[config.mk]
export PLATFORM = ihp-sg13g2
export DESIGN_NAME = uart_program_loader
export DESIGN_NICKNAME = d
export VERILOG_FILES = /design/src/rtl/loader_pkg.sv /design/src/rtl/uart_rx.sv /design/src/rtl/uart_program_loader.sv
export SDC_FILE = /design/constraint.sdc
export NUM_CORES = 1
export LEC_CHECK = 0
export BUFFER_PORTS_ARGS = -buffer_cell sg13g2_buf_4
export CORE_AREA = 24 24 214 217
export CTS_CLUSTER_SIZE = 7
export DETAILED_ROUTE_END_ITERATION = 16
export DIE_AREA = 0 0 238 241
export SETUP_SLACK_MARGIN = 0.05
export SYNTH_ARGS = -nofsm -noshare
export SYNTH_HDL_FRONTEND = slang
export SYNTH_SLANG_ARGS = --single-unit
[constraint.sdc]
create_clock -name clk -period 3.9 [get_ports clk]
set_input_delay 1.17 -clock clk [delete_from_list [all_inputs] [get_ports clk]]
set_output_delay 1.17 -clock clk [all_outputs]
set_load 0.1 [all_outputs]
[src/rtl/loader_pkg.sv]
// Shared types and constants for the UART program loader.
package loader_pkg;

  // Framing FSM states of the loader
  typedef enum logic [2:0] {
    IDLE,
    COUNT,
    HI,
    LO,
    WRITE,
    CHECK
  } loader_state_t;

  // Bit-level states of the UART receiver
  typedef enum logic [1:0] {
    RX_IDLE,
    RX_START,
    RX_DATA,
    RX_STOP
  } rx_state_t;

  localparam logic [7:0] SYNC_BYTE = 8'hA5;

  // A HI byte may only carry the word bits that sit above bit 7.
  function automatic logic hi_byte_legal(input logic [7:0] b, input int data_width);
    return (b >> (data_width - 8)) == 8'd0;
  endfunction

endpackage

[src/rtl/uart_rx.sv]
// 8N1 UART receiver: synchronised input, mid-bit sampling, glitch-filtered
// start bit, one-cycle byte_valid or frame_err pulse per character.
//
// state    | meaning
// RX_IDLE  | line idle, waiting for a falling edge
// RX_START | half-bit wait, start bit re-checked low
// RX_DATA  | sampling 8 data bits LSB first at mid-bit
// RX_STOP  | sampling the stop bit at mid-bit
module uart_rx
  import loader_pkg::*;
#(
  parameter int CLKS_PER_BIT = 16
) (
  input  logic       clk,
  input  logic       reset,
  input  logic       rx,
  output logic       byte_valid,
  output logic [7:0] byte_data,
  output logic       frame_err
);

  localparam int CNT_W = $clog2(CLKS_PER_BIT + 1);
  localparam logic [CNT_W-1:0] BIT_LOAD  = CNT_W'(CLKS_PER_BIT - 1);
  localparam logic [CNT_W-1:0] HALF_LOAD = CNT_W'(CLKS_PER_BIT / 2 - 1);

  rx_state_t        state;
  logic [CNT_W-1:0] cnt;
  logic [2:0]       bit_idx;
  logic [7:0]       shift;
  logic             rx_meta;
  logic             rx_sync;
  logic             rx_prev;

  // Synchronise rx, then walk start/data/stop with a mid-bit down-counter
  always_ff @(posedge clk) begin
    if (reset) begin
      state      <= RX_IDLE;
      cnt        <= '0;
      bit_idx    <= '0;
      shift      <= '0;
      byte_valid <= 1'b0;
      byte_data  <= '0;
      frame_err  <= 1'b0;
      rx_meta    <= 1'b1;
      rx_sync    <= 1'b1;
      rx_prev    <= 1'b1;
    end else begin
      rx_meta    <= rx;
      rx_sync    <= rx_meta;
      rx_prev    <= rx_sync;
      byte_valid <= 1'b0;
      frame_err  <= 1'b0;
      case (state)
        RX_IDLE: begin
          if (rx_prev && !rx_sync) begin
            state <= RX_START;
            cnt   <= HALF_LOAD;
          end
        end
        RX_START: begin
          if (cnt != '0) begin
            cnt <= cnt - CNT_W'(1);
          end else if (!rx_sync) begin
            state   <= RX_DATA;
            cnt     <= BIT_LOAD;
            bit_idx <= '0;
          end else begin
            // start bit did not hold low for half a bit: glitch
            state <= RX_IDLE;
          end
        end
        RX_DATA: begin
          if (cnt != '0) begin
            cnt <= cnt - CNT_W'(1);
          end else begin
            shift <= {rx_sync, shift[7:1]};
            cnt   <= BIT_LOAD;
            if (bit_idx == 3'd7) begin
              state <= RX_STOP;
            end else begin
              bit_idx <= bit_idx + 3'd1;
            end
          end
        end
        RX_STOP: begin
          if (cnt != '0) begin
            cnt <= cnt - CNT_W'(1);
          end else begin
            if (rx_sync) begin
              byte_valid <= 1'b1;
              byte_data  <= shift;
            end else begin
              frame_err <= 1'b1;
            end
            state <= RX_IDLE;
          end
        end
        default: state <= RX_IDLE;
      endcase
    end
  end

endmodule

[src/rtl/uart_program_loader.sv]
// Loads a framed program image from a UART line into the program memory
// write port, holding the core in reset until a complete image with a good
// checksum has been written.
//
// state | meaning
// IDLE  | waiting for the sync byte; other bytes and framing errors ignored
// COUNT | next byte is the word count N (0 = full memory)
// HI    | next byte is the upper part of a word
// LO    | next byte is the lower 8 bits of a word
// WRITE | one-cycle program memory write, advance address and count
// CHECK | next byte is the XOR checksum
module uart_program_loader
  import loader_pkg::*;
#(
  parameter int CLK_FREQ          = 50_000_000,
  parameter int BAUD              = 115_200,
  parameter int ADDR_WIDTH        = 8,
  parameter int INSTRUCTION_WIDTH = 4,
  parameter int DATA_WIDTH        = ADDR_WIDTH + INSTRUCTION_WIDTH,
  parameter int TIMEOUT_CYCLES    = 16 * CLK_FREQ / BAUD * 10
) (
  input  logic                  clk,
  input  logic                  reset,
  input  logic                  rx,
  output logic                  program_write,
  output logic [ADDR_WIDTH-1:0] program_address,
  output logic [DATA_WIDTH-1:0] program_cmd,
  output logic                  cpu_hold,
  output logic                  load_done,
  output logic                  load_error
);

  // DATA_WIDTH is expected to lie in 9..16 so a word always splits into a
  // non-empty HI part plus a full LO byte.
  localparam int CLKS_PER_BIT = CLK_FREQ / BAUD;
  localparam int HI_W         = DATA_WIDTH - 8;
  localparam int GAP_W        = $clog2(TIMEOUT_CYCLES + 1);
  localparam int REM_W        = (ADDR_WIDTH + 1 > 9) ? ADDR_WIDTH + 1 : 9;

  localparam logic [GAP_W-1:0] GAP_LOAD = GAP_W'(TIMEOUT_CYCLES - 1);
  localparam logic [REM_W-1:0] REM_FULL = REM_W'(2 ** ADDR_WIDTH);

  logic                  byte_valid;
  logic [7:0]            byte_data;
  logic                  frame_err;

  loader_state_t         state;
  logic [ADDR_WIDTH-1:0] addr;
  logic [REM_W-1:0]      remaining;
  logic [7:0]            checksum;
  logic [HI_W-1:0]       hi_part;
  logic [GAP_W-1:0]      gap_cnt;

  uart_rx #(
    .CLKS_PER_BIT(CLKS_PER_BIT)
  ) u_rx (
    .clk       (clk),
    .reset     (reset),
    .rx        (rx),
    .byte_valid(byte_valid),
    .byte_data (byte_data),
    .frame_err (frame_err)
  );

  // Framing FSM with byte-gap timeout, checksum and registered write port
  always_ff @(posedge clk) begin
    if (reset) begin
      state           <= IDLE;
      addr            <= '0;
      remaining       <= '0;
      checksum        <= '0;
      hi_part         <= '0;
      gap_cnt         <= '0;
      program_write   <= 1'b0;
      program_address <= '0;
      program_cmd     <= '0;
      cpu_hold        <= 1'b0;
      load_done       <= 1'b0;
      load_error      <= 1'b0;
    end else begin
      program_write <= 1'b0;

      // gap timer is frozen during the single WRITE cycle
      if (state != WRITE) begin
        if (byte_valid) begin
          gap_cnt <= GAP_LOAD;
        end else if (gap_cnt != '0) begin
          gap_cnt <= gap_cnt - GAP_W'(1);
        end
      end

      if (state != IDLE && frame_err) begin
        load_error <= 1'b1;
        state      <= IDLE;
      end else if (state != IDLE && state != WRITE && !byte_valid && gap_cnt == '0) begin
        load_error <= 1'b1;
        state      <= IDLE;
      end else begin
        case (state)
          IDLE: begin
            if (byte_valid && byte_data == SYNC_BYTE) begin
              load_done  <= 1'b0;
              load_error <= 1'b0;
              cpu_hold   <= 1'b1;
              checksum   <= '0;
              addr       <= '0;
              state      <= COUNT;
            end
          end
          COUNT: begin
            if (byte_valid) begin
              remaining <= (byte_data == 8'd0) ? REM_FULL : REM_W'(byte_data);
              checksum  <= checksum ^ byte_data;
              state     <= HI;
            end
          end
          HI: begin
            if (byte_valid) begin
              if (!hi_byte_legal(byte_data, DATA_WIDTH)) begin
                load_error <= 1'b1;
                state      <= IDLE;
              end else begin
                hi_part  <= byte_data[HI_W-1:0];
                checksum <= checksum ^ byte_data;
                state    <= LO;
              end
            end
          end
          LO: begin
            if (byte_valid) begin
              checksum        <= checksum ^ byte_data;
              program_write   <= 1'b1;
              program_address <= addr;
              program_cmd     <= {hi_part, byte_data};
              state           <= WRITE;
            end
          end
          WRITE: begin
            addr      <= addr + ADDR_WIDTH'(1);
            remaining <= remaining - REM_W'(1);
            state     <= (remaining == REM_W'(1)) ? CHECK : HI;
          end
          CHECK: begin
            if (byte_valid) begin
              if (byte_data == checksum) begin
                load_done <= 1'b1;
                cpu_hold  <= 1'b0;
              end else begin
                // cpu_hold stays set so a partial image never runs
                load_error <= 1'b1;
              end
              state <= IDLE;
            end
          end
          default: state <= IDLE;
        endcase
      end
    end
  end

endmodule
After elaboration in Yosys (flattened, before gate mapping)
Index checks and enable logic that the tools add are counted.
{"block": "totals", "reg_bits": 108, "latch_bits": 0, "mem_bits_rw": 0, "rom_bits": 0, "in_bits": 3, "out_inout_bits": 24, "elab_cells": 164, "n_memories": 0}
{"block": "op_classes", "addsub": 5, "n_mul": 0, "div": 0, "magnitude_cmp": 0, "n_eq_ne": 35, "n_shift": 0, "muxes": 55, "bitwise": 6, "reduce_logical": 41}
{"op": "$mux 9", "n": 7}
{"op": "$pmux 9 s4", "n": 1}
{"op": "$mux 17", "n": 2}
{"op": "$mux 8", "n": 4}
{"op": "$mux 3", "n": 10}
{"op": "$pmux 8 s3", "n": 1}
{"op": "$reduce_and 5->1", "n": 4}
{"op": "$pmux 3 s6", "n": 1}
{"op": "$pmux 9 s2", "n": 1}
{"op": "$sub 9x1->9 const B", "n": 2}
{"op": "$logic_not 17->1", "n": 1}
{"op": "$reduce_bool 17->1", "n": 1}
{"op": "$sub 17x1->17 const B", "n": 1}
{"op": "$logic_not 8->1", "n": 2}
{"op": "$ne 2x1->1 const B", "n": 8}
{"op": "$ne 2x2->1 const B", "n": 8}
{"op": "$pmux 8 s2", "n": 1}
{"op": "$mux 1", "n": 15}
{"op": "$mux 2", "n": 7}
{"op": "$ne 4x4->1 const B", "n": 3}
{"op": "$reduce_and 4->1", "n": 3}
{"op": "$reduce_and 6->1", "n": 2}
{"op": "$reduce_bool 2->1", "n": 5}
{"op": "$eq 3x3->1 const B", "n": 3}
{"op": "30 further kinds", "n": 49}

Longest topological paths before layout
Gate-level depths: netlist of the first run.
{"block": "depth", "ltp_word": 6, "mapped_depth": 8, "ltp_nobuf": 5}

Modules after synthesis
From an unflattened synthesis of the first run, not the netlist that was laid out.
{"block": "unflattened", "cells_unflattened": 732, "hier_area_um2": 11039.9}
{"mod": "uart_program_loader", "n_inst": 1, "cells_per_inst": 519, "area_each_um2": 7719.7, "seq_area_each_um2": 3576.2}
{"mod": "uart_rx", "n_inst": 1, "cells_per_inst": 213, "area_each_um2": 3320.2, "seq_area_each_um2": 1714.6}

Worst setup path after synthesis of the first run
No wires, ideal clock.
{"block": "synth_path", "path_kind": "input -> register", "from": "input reset", "to": "register checksum[0]", "setup_time_ns": 0.119, "arrival_time_ns": 1.750, "t_required_ns": 3.781, "path_slack_ns": 2.032, "path_stages": 5, "path_buffers": 1, "cell_sequence": "buf_1 -> inv_1 -> nand2_1 -> nor4_2 -> a21o_1"}
{"element": "start: declaration", "line_no": "uart_program_loader.sv:23", "rtl": "input logic reset,"}
{"element": "end signal: assignment", "line_no": "uart_program_loader.sv:113", "rtl": "checksum <= checksum ^ byte_data;"}
{"element": "end signal: assignment", "line_no": "uart_program_loader.sv:124", "rtl": "checksum <= checksum ^ byte_data;"}
{"element": "end signal: assignment", "line_no": "uart_program_loader.sv:131", "rtl": "checksum <= checksum ^ byte_data;"}
{"element": "end: declaration", "line_no": "uart_program_loader.sv:50", "rtl": "logic [7:0] checksum;"}

Worst setup path in the final report of the first run
{"block": "layout_path", "from": "input reset", "to": "register u_rx.byte_data[1]"}
{"element": "end signal: assignment", "line_no": "uart_rx.sv:91", "rtl": "byte_data <= shift;"}
{"element": "end: declaration", "line_no": "uart_rx.sv:18", "rtl": "output logic [7:0] byte_data,"}
No word-level cell between the ends.

==> results of run 1 <==
==> per-layer routing <==
layer | vias up | global-route usage [%] | part of all wire, %
Metal1 | 2608 | - | -
Metal2 | 2138 | 11.2 | 55
Metal3 | 58 | 7.05 | 43
Metal4 | 0 | 0 | 2.4
Metal5 | - | 0 | 0
==> power by group through the flow <==
stage / Combinational, mW / Clock [mW] / Sequential (mW)
after floorplan: 0.339 / 0 / 1.64
after global placement: 0.374 / 0 / 1.65
after detailed placement: 0.377 / 0 / 1.66
after CTS: 0.379 / 0.959 / 1.64
after global routing: 0.431 / 1.00 / 1.65
final: 0.382 / 0.936 / 1.64
==> cells in the mapped netlist, drive strengths merged <==
library cell / instances / area share (%)
xor2: 3 / 0.41
a21o: 12 / 1.4
xnor2: 1 / 0.14
a21oi: 92 / 7.9
nand3b: 8 / 0.96
nand2b: 20 / 1.8
or2: 19 / 1.6
nand4: 13 / 1.3
or3: 7 / 0.84
buf: 60 / 4.8
nor2b: 21 / 1.8
dfrbpq: 108 / 50
a221oi: 11 / 1.5
inv: 22 / 1.1
a22oi: 11 / 1.1
nor4: 16 / 2.3
and3: 3 / 0.36
or4: 1 / 0.14
mux2: 9 / 1.5
nand3: 13 / 1.1
tiehi: 1 / 0.068
nor3: 18 / 1.6
o21ai: 47 / 4.0
and4: 5 / 0.68
and2: 22 / 1.9
nor2: 41 / 2.8
nand2: 102 / 7.0
==> worst max-delay path by stage <==
stage / start / to / slack (ps) / cells past startpoint
6_report: reset / u_rx.byte_data[1] / 1980 / 6
4_1_cts: reset / u_rx.byte_data[1] / 2010 / 6
2_1_floorplan: reset / checksum[0] / 2030 / 5
5_1_grt: u_rx.byte_data[7] / checksum[4] / 1900 / 5
3_5_place_dp: reset / u_rx.byte_data[0] / 1670 / 6
3_3_place_gp: reset / u_rx.byte_data[3] / 1750 / 6
==> area by class of cell <==
cell class / count / area (um2)
fillers: 2364 / 23500
multi-input cells: 495 / 4690
flip-flops and latches: 108 / 5290
tie cells: 108 / 784
clock buffers: 17 / 749
inverters: 22 / 120
repair buffers: 73 / 719
clock inverters: 4 / 21.8
==> layout by cell type, fill, tap and decap left out, drive strengths merged, types with 5 or more instances in the layout <==
master,Yosys,layout
mux2,9,9
a221oi,11,11
a21oi,92,92
o21ai,47,47
or3,7,7
nor4,16,16
a22oi,11,11
nand3b,8,8
a21o,12,12
buf,60,90
nor2b,21,21
and4,5,5
and2,22,22
nand2,102,102
nand3,13,13
inv,22,26
nor2,41,41
dfrbpq,108,108
tiehi,1,108
nand4,13,13
nor3,18,18
nand2b,20,20
or2,19,19
==> state kept, by name (all words and copies together) (netlist names), 3 cells and up <==
name	cells
gap_cnt	17
u_rx.byte_data	8
u_rx.shift	8
u_rx.cnt	9
remaining	9
program_address	8
checksum	8
state	3
u_rx.bit_idx	3
program_cmd	12
addr	8
hi_part	4
==> kinds of logic after synthesis <==
group / Yosys count / share of synthesized area, %
AND/OR/NAND/NOR: 309 / 26.1
AO/OA/AOI/OAI: 173 / 16.0
flip-flops: 108 / 49.8
buffers and inverters: 82 / 5.94
multiplexers: 9 / 1.54
XOR/XNOR: 4 / 0.547
other: 1 / 0.0683
==> stage by stage <==
stage | power, mW | hold slack, ps
final | 2.96 | 286
after global routing | 3.08 | 288
after CTS | 2.98 | 289
after detailed placement | 2.03 | 280
after global placement | 2.03 | 269
after floorplan | 1.98 | 266
==> critical path, cell delays in order <==
cell	delay, ps
buf_4	90
buf_1	140
buf_1	250
buf_1	210
buf_1	180
a21oi_1	50
==> reports/results.tsv, run 1 <==
stage	metric	value	unit
floorplanning	die-area	57400	um2
placement	dp_hpwl	13900	um
power_and_ir_drop	power_density	239	nW/um2
sta	post-route-period-util	49.2	%
route	drt-metal2-wl	10200	um
finish	fin_nets	828	
worst_setup_path	crit_path_end_kind	register	
power_and_ir_drop	internal_power	2.37	mW
finish	final_cells	827	
worst_hold_path	min_from	u_rx.rx_meta	
synth	netlist_instances	686	
power_and_ir_drop	p_sw	591	uW
global_route	grt_pass1_vias	4969	
cts	ctsHtreeMaxLevel	4	
route	wl_metal3	8010	um
placement	gp_congestion	0.479	
route	wirelength	18600	um
route	detail-route-antenna-nets	0	
sta	fanout_violations	1	
synth	ys_types	34	
route	wl_per_cell	22.5	um
power_and_ir_drop	swShare	20.0	%
route	drc	0	
cts	post_cts_resized	0	
cts	hold_buffers	0	
floorplanning	io-pin-count	27	
cts	clk_pin_slew	30	ps
run_status	status	complete, but fails checks	
sta	maxSlewHeadroom	76.5	%
power_and_ir_drop	p_leak	1510	nW
global_route	grt-ovfl-total	0	
placement	dpl_worst_slack	1670	ps
worst_setup_path	r2r_slack	2040	ps
route	initialDrtViolationCount	202	
worst_setup_path	cp_max_fo	8	
run	drv_cap	0	
route	vias	4804	
worst_hold_path	hold_class	register to register	
power_and_ir_drop	clockPowerShare	31.6	%
synth	yosysWarnings	1	
floorplanning	row_count	50	
placement	portBuffers	26	
sta	final-setup-viol-count	0	
cts	cts-root-buf	buf_8	
worst_setup_path	worstSetupStartpointType	input pin	
global_route	grt_usage	4.44	%
cts	clk_latency	310	ps
floorplanning	core-area	35800	um2
worst_hold_path	min_to	u_rx.rx_sync	
route	dr_wl_metal4	442	um
sta	max_freq	521	MHz
synth	synth.avg_cell_area	15.5	um2
worst_setup_path	crit_arrival	2100	ps
sta	finalCriticalPeriod	1920	ps
placement	numPlacedInstances	806	
cts	clock_path_buffers	2	
sta	slew_violations	0	
sta	rsz0062_at_grt	no	
sta	finalHoldViolCount	0	
global_route	grt_max_degree	17	
cts	clkSinkCount	108	
synth	yosysSeqAreaShare	49.8	%
floorplanning	initial_core_util	29.6	%
floorplanning	die_h	241	um
placement	placed_area	11600	um2
power_and_ir_drop	pwr-share-comb	12.9	%
worst_setup_path	cp.required	4080	ps
synth	syn_area	10600	um2
finish	n_antenna_cell	0	
worst_setup_path	crit-reg2reg-launch	u_rx.byte_data[7]	
synth	synth-seq-cells	108	
power_and_ir_drop	power_frac_seq	55.5	%
sta	worst_pin_slew	589	ps
worst_setup_path	crit_type	input pin to register	
finish	final_core_util	34.5	%
cts	cts_setup_buffers	0	
cts	cts_made_buffers	17	
finish	syn_to_final_growth	16.5	%
power_and_ir_drop	ir_drop	4460	uV
sta	fin_setup_tns	0	ps
floorplanning	die_x	238	um
finish	final_cell_area	12400	um2
worst_setup_path	r2r-end	checksum[2]	
worst_setup_path	r2r_cells	5	
worst_hold_path	hold_depth	1	
run_status	violations	fanout limit	
global_route	antenna_found_initial	0	
global_route	grt_first_pass_wirelength	30600	um
sta	layout_setup_ws	1980	ps
route	avgViaCountPerCell	5.81	
floorplanning	well_tap_count	0	
sta	skew	13.4	ps
route	dr.pass1.iters	4	
cts	cts_tree	done	
finish	final_layout_size_suffix_gt1_share	6.29	%
(Power assumes the default switching activity.)
==> inputs of run 2 (changes only) <==
==> constraint.sdc (replaced) <==
create_clock -name clk -period 1.95 [get_ports clk]
set_input_delay 0.585 -clock clk [delete_from_list [all_inputs] [get_ports clk]]
set_output_delay 0.585 -clock clk [all_outputs]
set_load 0.1 [all_outputs]
==> reports/results.tsv, run 2 (synthesized netlist as in run 1, its figures left out) <==
stage	metric	value	unit
sta	maxSlewHeadroom	84.1	%
cts	hold_buffers	0	
worst_setup_path	crit_arrival	1700	ps
run_status	violations	fanout limit	
power_and_ir_drop	power_density	475	nW/um2
sta	fanout_violations	1	
worst_setup_path	crit_type	register to register	
placement	dpl_worst_slack	400	ps
cts	post_cts_resized	0	
cts	ctsHtreeMaxLevel	4	
cts	cts_setup_buffers	0	
worst_setup_path	worstSetupStartpointType	register	
floorplanning	well_tap_count	0	
cts	cts_tree	done	
floorplanning	core-area	35800	um2
worst_setup_path	cp.required	2120	ps
global_route	grt_max_degree	17	
sta	post-route-period-util	78.4	%
power_and_ir_drop	ir_drop	17700	uV
sta	max_freq	654	MHz
route	drc	0	
finish	largest_register_ffs	17	
worst_hold_path	hold_class	register to register	
floorplanning	die_h	241	um
finish	regMostFlops	gap_cnt	
placement	gp_congestion	0.482	
floorplanning	initial_core_util	29.6	%
floorplanning	die_x	238	um
sta	slew_violations	0	
finish	n_antenna_cell	0	
sta	fin_setup_tns	0	ps
route	vias	4792	
finish	final_layout_size_suffix_gt1_share	6.33	%
global_route	grt_first_pass_wirelength	29900	um
global_route	grt-ovfl-total	0	
placement	dp_hpwl	13700	um
worst_setup_path	worst-path-buf-inv	2	
cts	clk_pin_slew	30	ps
finish	syn_to_final_growth	17.4	%
route	dr.pass1.iters	4	
worst_setup_path	crit_top_cell	buf_1	
cts	clock_path_buffers	2	
finish	final_core_util	34.8	%
cts	clk_latency	310	ps
sta	skew	22.7	ps
sta	rsz0062_at_grt	no	
global_route	antenna_found_initial	0	
sta	finalCriticalPeriod	1530	ps
finish	final_cell_mix	dfrbpq_1, tiehi, nand2_1	
floorplanning	die-area	57400	um2
finish	largestRegisters	gap_cnt: 17 flops, program_cmd: 12 flops	
route	wirelength	18100	um
worst_setup_path	cp_slowest_cell	nor4_2	
sta	final-setup-viol-count	0	
finish	multi_input_area	4690	um2
global_route	grt_usage	4.31	%
worst_setup_path	cp_max_fo	8	
cts	cts_made_buffers	17	
route	avgViaCountPerCell	5.73	
worst_setup_path	crit_path_end_kind	register	
worst_setup_path	path_cells	nor4_2 > buf_1 > and2_1 > a221oi_1 > buf_1 > mux2_1 > nor2_1	
finish	n_fill_cell	2344	
route	initialDrtViolationCount	187	
sta	worst_pin_slew	400	ps
route	wl_per_cell	21.7	um
cts	clkSinkCount	108	
worst_setup_path	crit_family	simple AND/OR/NAND/NOR gates	
global_route	grt_pass1_vias	4919	
finish	fin_nets	838	
floorplanning	row_count	50	
run_status	status	complete, but fails checks	
cts	cts-root-buf	buf_8	
finish	final-seq-area	5290	um2
sta	layout_setup_ws	421	ps
power_and_ir_drop	p_leak	1510	nW
placement	portBuffers	26	
floorplanning	io-pin-count	27	
run	drv_cap	0	
route	detail-route-antenna-nets	0	
worst_setup_path	critPathMaxStageDelay	250	ps
sta	finalHoldViolCount	0	
==> run 2: changes by cell type in the layout (fill, tap and decap cells not counted), sizes merged <==
cell / delta
buf: +10
==> run 2: power by group <==
part | internal (mW) | switching (mW)
Combinational | 0.311 | 0.473
Clock | 1.24 | 0.620
Sequential | 3.19 | 0.0876
==> run 2: worst register-to-register path, delay by kind of cell, from the launching register on <==
| kind | cells | stage delay, ps |
|---|---|---|
| and+or+nand+nor | 3 | 460 |
| buffers and inverters | 2 | 420 |
| DFF | 1 | 220 |
| AOI/OAI and AO/OA | 1 | 160 |
| muxes | 1 | 150 |
==> run 2: path summary, 6_finish.rpt <==
path | from | endpoint | slack (ps) | depth (start not counted)
hold reg to reg | u_rx.rx_meta | u_rx.rx_sync | 280 | 1
setup / recovery | gap_cnt[0] | gap_cnt[0] | 420 | 7
hold / removal | u_rx.rx_meta | u_rx.rx_sync | 280 | 1
setup reg to reg | gap_cnt[0] | gap_cnt[0] | 420 | 7
==> run 2: stage by stage <==
step | power [mW] | hold slack (ps) | std cells | area, um2
3_5_place_dp | 4.09 | 278 | 816 | 11700
6_report | 5.92 | 285 | 837 | 12500
2_1_floorplan | 3.95 | 266 | 793 | 11400
3_3_place_gp | 4.07 | 270 | 816 | 11700
4_1_cts | 5.97 | 289 | 837 | 12500
5_1_grt | 6.17 | 268 | 837 | 12500
==> run 2: final cells by class <==
cell class | instances | share of cell area (%)
timing repair buffer | 83 | 6.48
sequential | 108 | 42.4
tie | 108 | 6.29
clock inverter | 4 | 0.175
multi-input combinational | 495 | 37.6
inverter | 22 | 0.961
clock buffer | 17 | 6.01
==> run 2: layer usage <==
metal   GRT usage [%]  vias to the layer above  wire length (um)
Metal5              0                        -                 0
Metal4              0                        0               288
Metal3           7.09                       72              8050
Metal2           10.5                     2090              9800
Metal1              -                     2630                 -
==> inputs of run 3 (changes only) <==
==> constraint.sdc (replaced) <==
create_clock -name clk -period 1.5 [get_ports clk]
set_input_delay 0.45 -clock clk [delete_from_list [all_inputs] [get_ports clk]]
set_output_delay 0.45 -clock clk [all_outputs]
set_load 0.1 [all_outputs]
==> reports/results.tsv, run 3 (synthesized netlist as in run 1, its figures left out) <==
stage	metric	value	unit
placement	portBuffers	26	
floorplanning	well_tap_count	0	
global_route	grt_pass1_vias	4868	
worst_setup_path	crit_arrival	1510	ps
sta	final-setup-viol-count	0	
sta	maxSlewHeadroom	83.0	%
power_and_ir_drop	p_total	7.84	mW
finish	final-seq-area	5290	um2
sta	post-route-period-util	89.3	%
global_route	grt_first_pass_wirelength	30300	um
worst_setup_path	path_depth	7	
worst_hold_path	hold_class	register to register	
route	initialDrtViolationCount	270	
route	dr.pass1.iters	4	
floorplanning	core-area	35800	um2
sta	worst_pin_slew	425	ps
route	vias	4973	
cts	clk_pin_slew	30	ps
floorplanning	row_count	50	
cts	cts_tree	done	
power_and_ir_drop	ir_drop	11500	uV
route	dr.max_layer_used	Metal4	
floorplanning	initial_core_util	29.6	%
route	drc	0	
finish	regMostFlops	gap_cnt	
worst_hold_path	min_from	u_rx.rx_meta	
sta	rsz0062_at_grt	yes	
worst_setup_path	worst-path-buf-inv	2	
floorplanning	io-pin-count	27	
route	wl_metal3	8190	um
floorplanning	die_h	241	um
route	avgViaCountPerCell	5.80	
cts	cts-root-buf	buf_8	
worst_setup_path	crit_family	simple AND/OR/NAND/NOR gates	
power_and_ir_drop	p_leak	1500	nW
sta	skew	10.3	ps
run	drv_cap	0	
finish	syn_to_final_growth	19.2	%
sta	fin_setup_tns	0	ps
global_route	grt_usage	4.44	%
worst_setup_path	crit_type	register to register	
sta	finalHoldViolCount	0	
finish	final_layout_size_suffix_gt1_share	7.58	%
finish	n_antenna_cell	0	
finish	largest_register_ffs	17	
route	dr_wl_metal4	490	um
run_status	violations	fanout limit	
worst_setup_path	worstSetupStartpointType	register	
worst_setup_path	critPathLaunch	gap_cnt[11]	
cts	clock_path_buffers	2	
sta	max_freq	746	MHz
worst_setup_path	path_cells	nor4_1 > nand3_1 > buf_1 > o21ai_1 > buf_2 > o21ai_1 > a21oi_1	
cts	clkSinkCount	108	
worst_setup_path	cp.required	1670	ps
power_and_ir_drop	power_density	619	nW/um2
placement	dp_hpwl	14100	um
sta	finalCriticalPeriod	1340	ps
route	wl_per_cell	22.0	um
worst_setup_path	cp_max_fo	6	
floorplanning	die-area	57400	um2
floorplanning	die_x	238	um
global_route	grt-ovfl-total	0	
placement	gp_congestion	0.478	
route	wirelength	18800	um
global_route	antenna_found_initial	0	
cts	ctsHtreeMaxLevel	4	
finish	multi_input_area	4700	um2
run_status	status	complete, but fails checks	
worst_setup_path	cp_slowest_cell	nor4_1	
cts	clk_latency	310	ps
finish	n_fill_cell	2333	
worst_setup_path	crit_path_end_kind	register	
worst_setup_path	r2r_cells	7	
sta	fanout_violations	1	
worst_setup_path	crit-reg2reg-launch	gap_cnt[11]	
route	drt-metal2-wl	10200	um
finish	final_cell_mix	dfrbpq_1, tiehi, nand2_1	
worst_setup_path	crit_top_cell	o21ai_1	
cts	cts_made_buffers	17	
sta	slew_violations	0	
worst_hold_path	hold_depth	1	
route	detail-route-antenna-nets	0	
finish	fin_nets	859	
finish	largestRegisters	gap_cnt: 17 flops, program_cmd: 12 flops	
global_route	grt_max_degree	17	
worst_setup_path	critPathMaxStageDelay	280	ps
==> run 3: cell types whose count changed in the layout (fill, tap and decap cells not counted) <==
cell,delta
nand2b_1,-1
nor2_1,-1
buf_8,+1
buf_2,+8
nor2_2,+1
buf_4,+1
buf_1,+11
nand2b_2,+1
==> run 3: worst paths after layout <==
| path | endpoint | slack (ps) |
|---|---|---|
| min | u_rx.rx_sync | 280 |
| max reg2reg | gap_cnt[6] | 160 |
| max | gap_cnt[6] | 160 |
| min reg2reg | u_rx.rx_sync | 280 |
==> run 3: metal layers <==
layer   track usage [%]  up-vias
Metal1                -     2667
Metal2             11.3     2215
Metal3             6.88       91
Metal4           0.0983        0
Metal5                0        -
==> run 3: report_power, final <==
part           switching (mW)  internal [mW]  total, mW
clock                   0.822           1.61       2.43
sequential              0.118           4.15       4.27
combinational           0.648          0.495       1.14
total                    1.59           6.25       7.84
==> run 3: repair_timing <==
action | 4_1_cts | 5_1_grt
endpoints found under the setup margin | 0 | 30
resized for setup | 0 | 4
setup buffers | 0 | 7
hold buffers | 0 | 0
==> run 3: area by class of cell <==
class / count / area share [%]
sequential: 108 / 41.8
multi-input combinational: 495 / 37.1
timing repair buffer: 104 / 7.88
tie: 108 / 6.19
clock buffer: 17 / 5.92
inverter: 22 / 0.946
clock inverter: 4 / 0.172
==> run 3: stage by stage <==
step / instances / worst slack (ps) / hold slack [ps] / instance area, um2 / utilization [%]
2_1_floorplan: 793 / 199 / 266 / 11400 / -
6_report: 858 / 160 / 283 / 12700 / 35.3
5_1_grt: 858 / 50.0 / 306 / 12700 / 35.3
4_1_cts: 851 / 54.4 / 287 / 12600 / 35.1
3_3_place_gp: 830 / 64.0 / 271 / 11800 / 33.0
3_5_place_dp: 830 / 68.5 / 274 / 11800 / 33.0
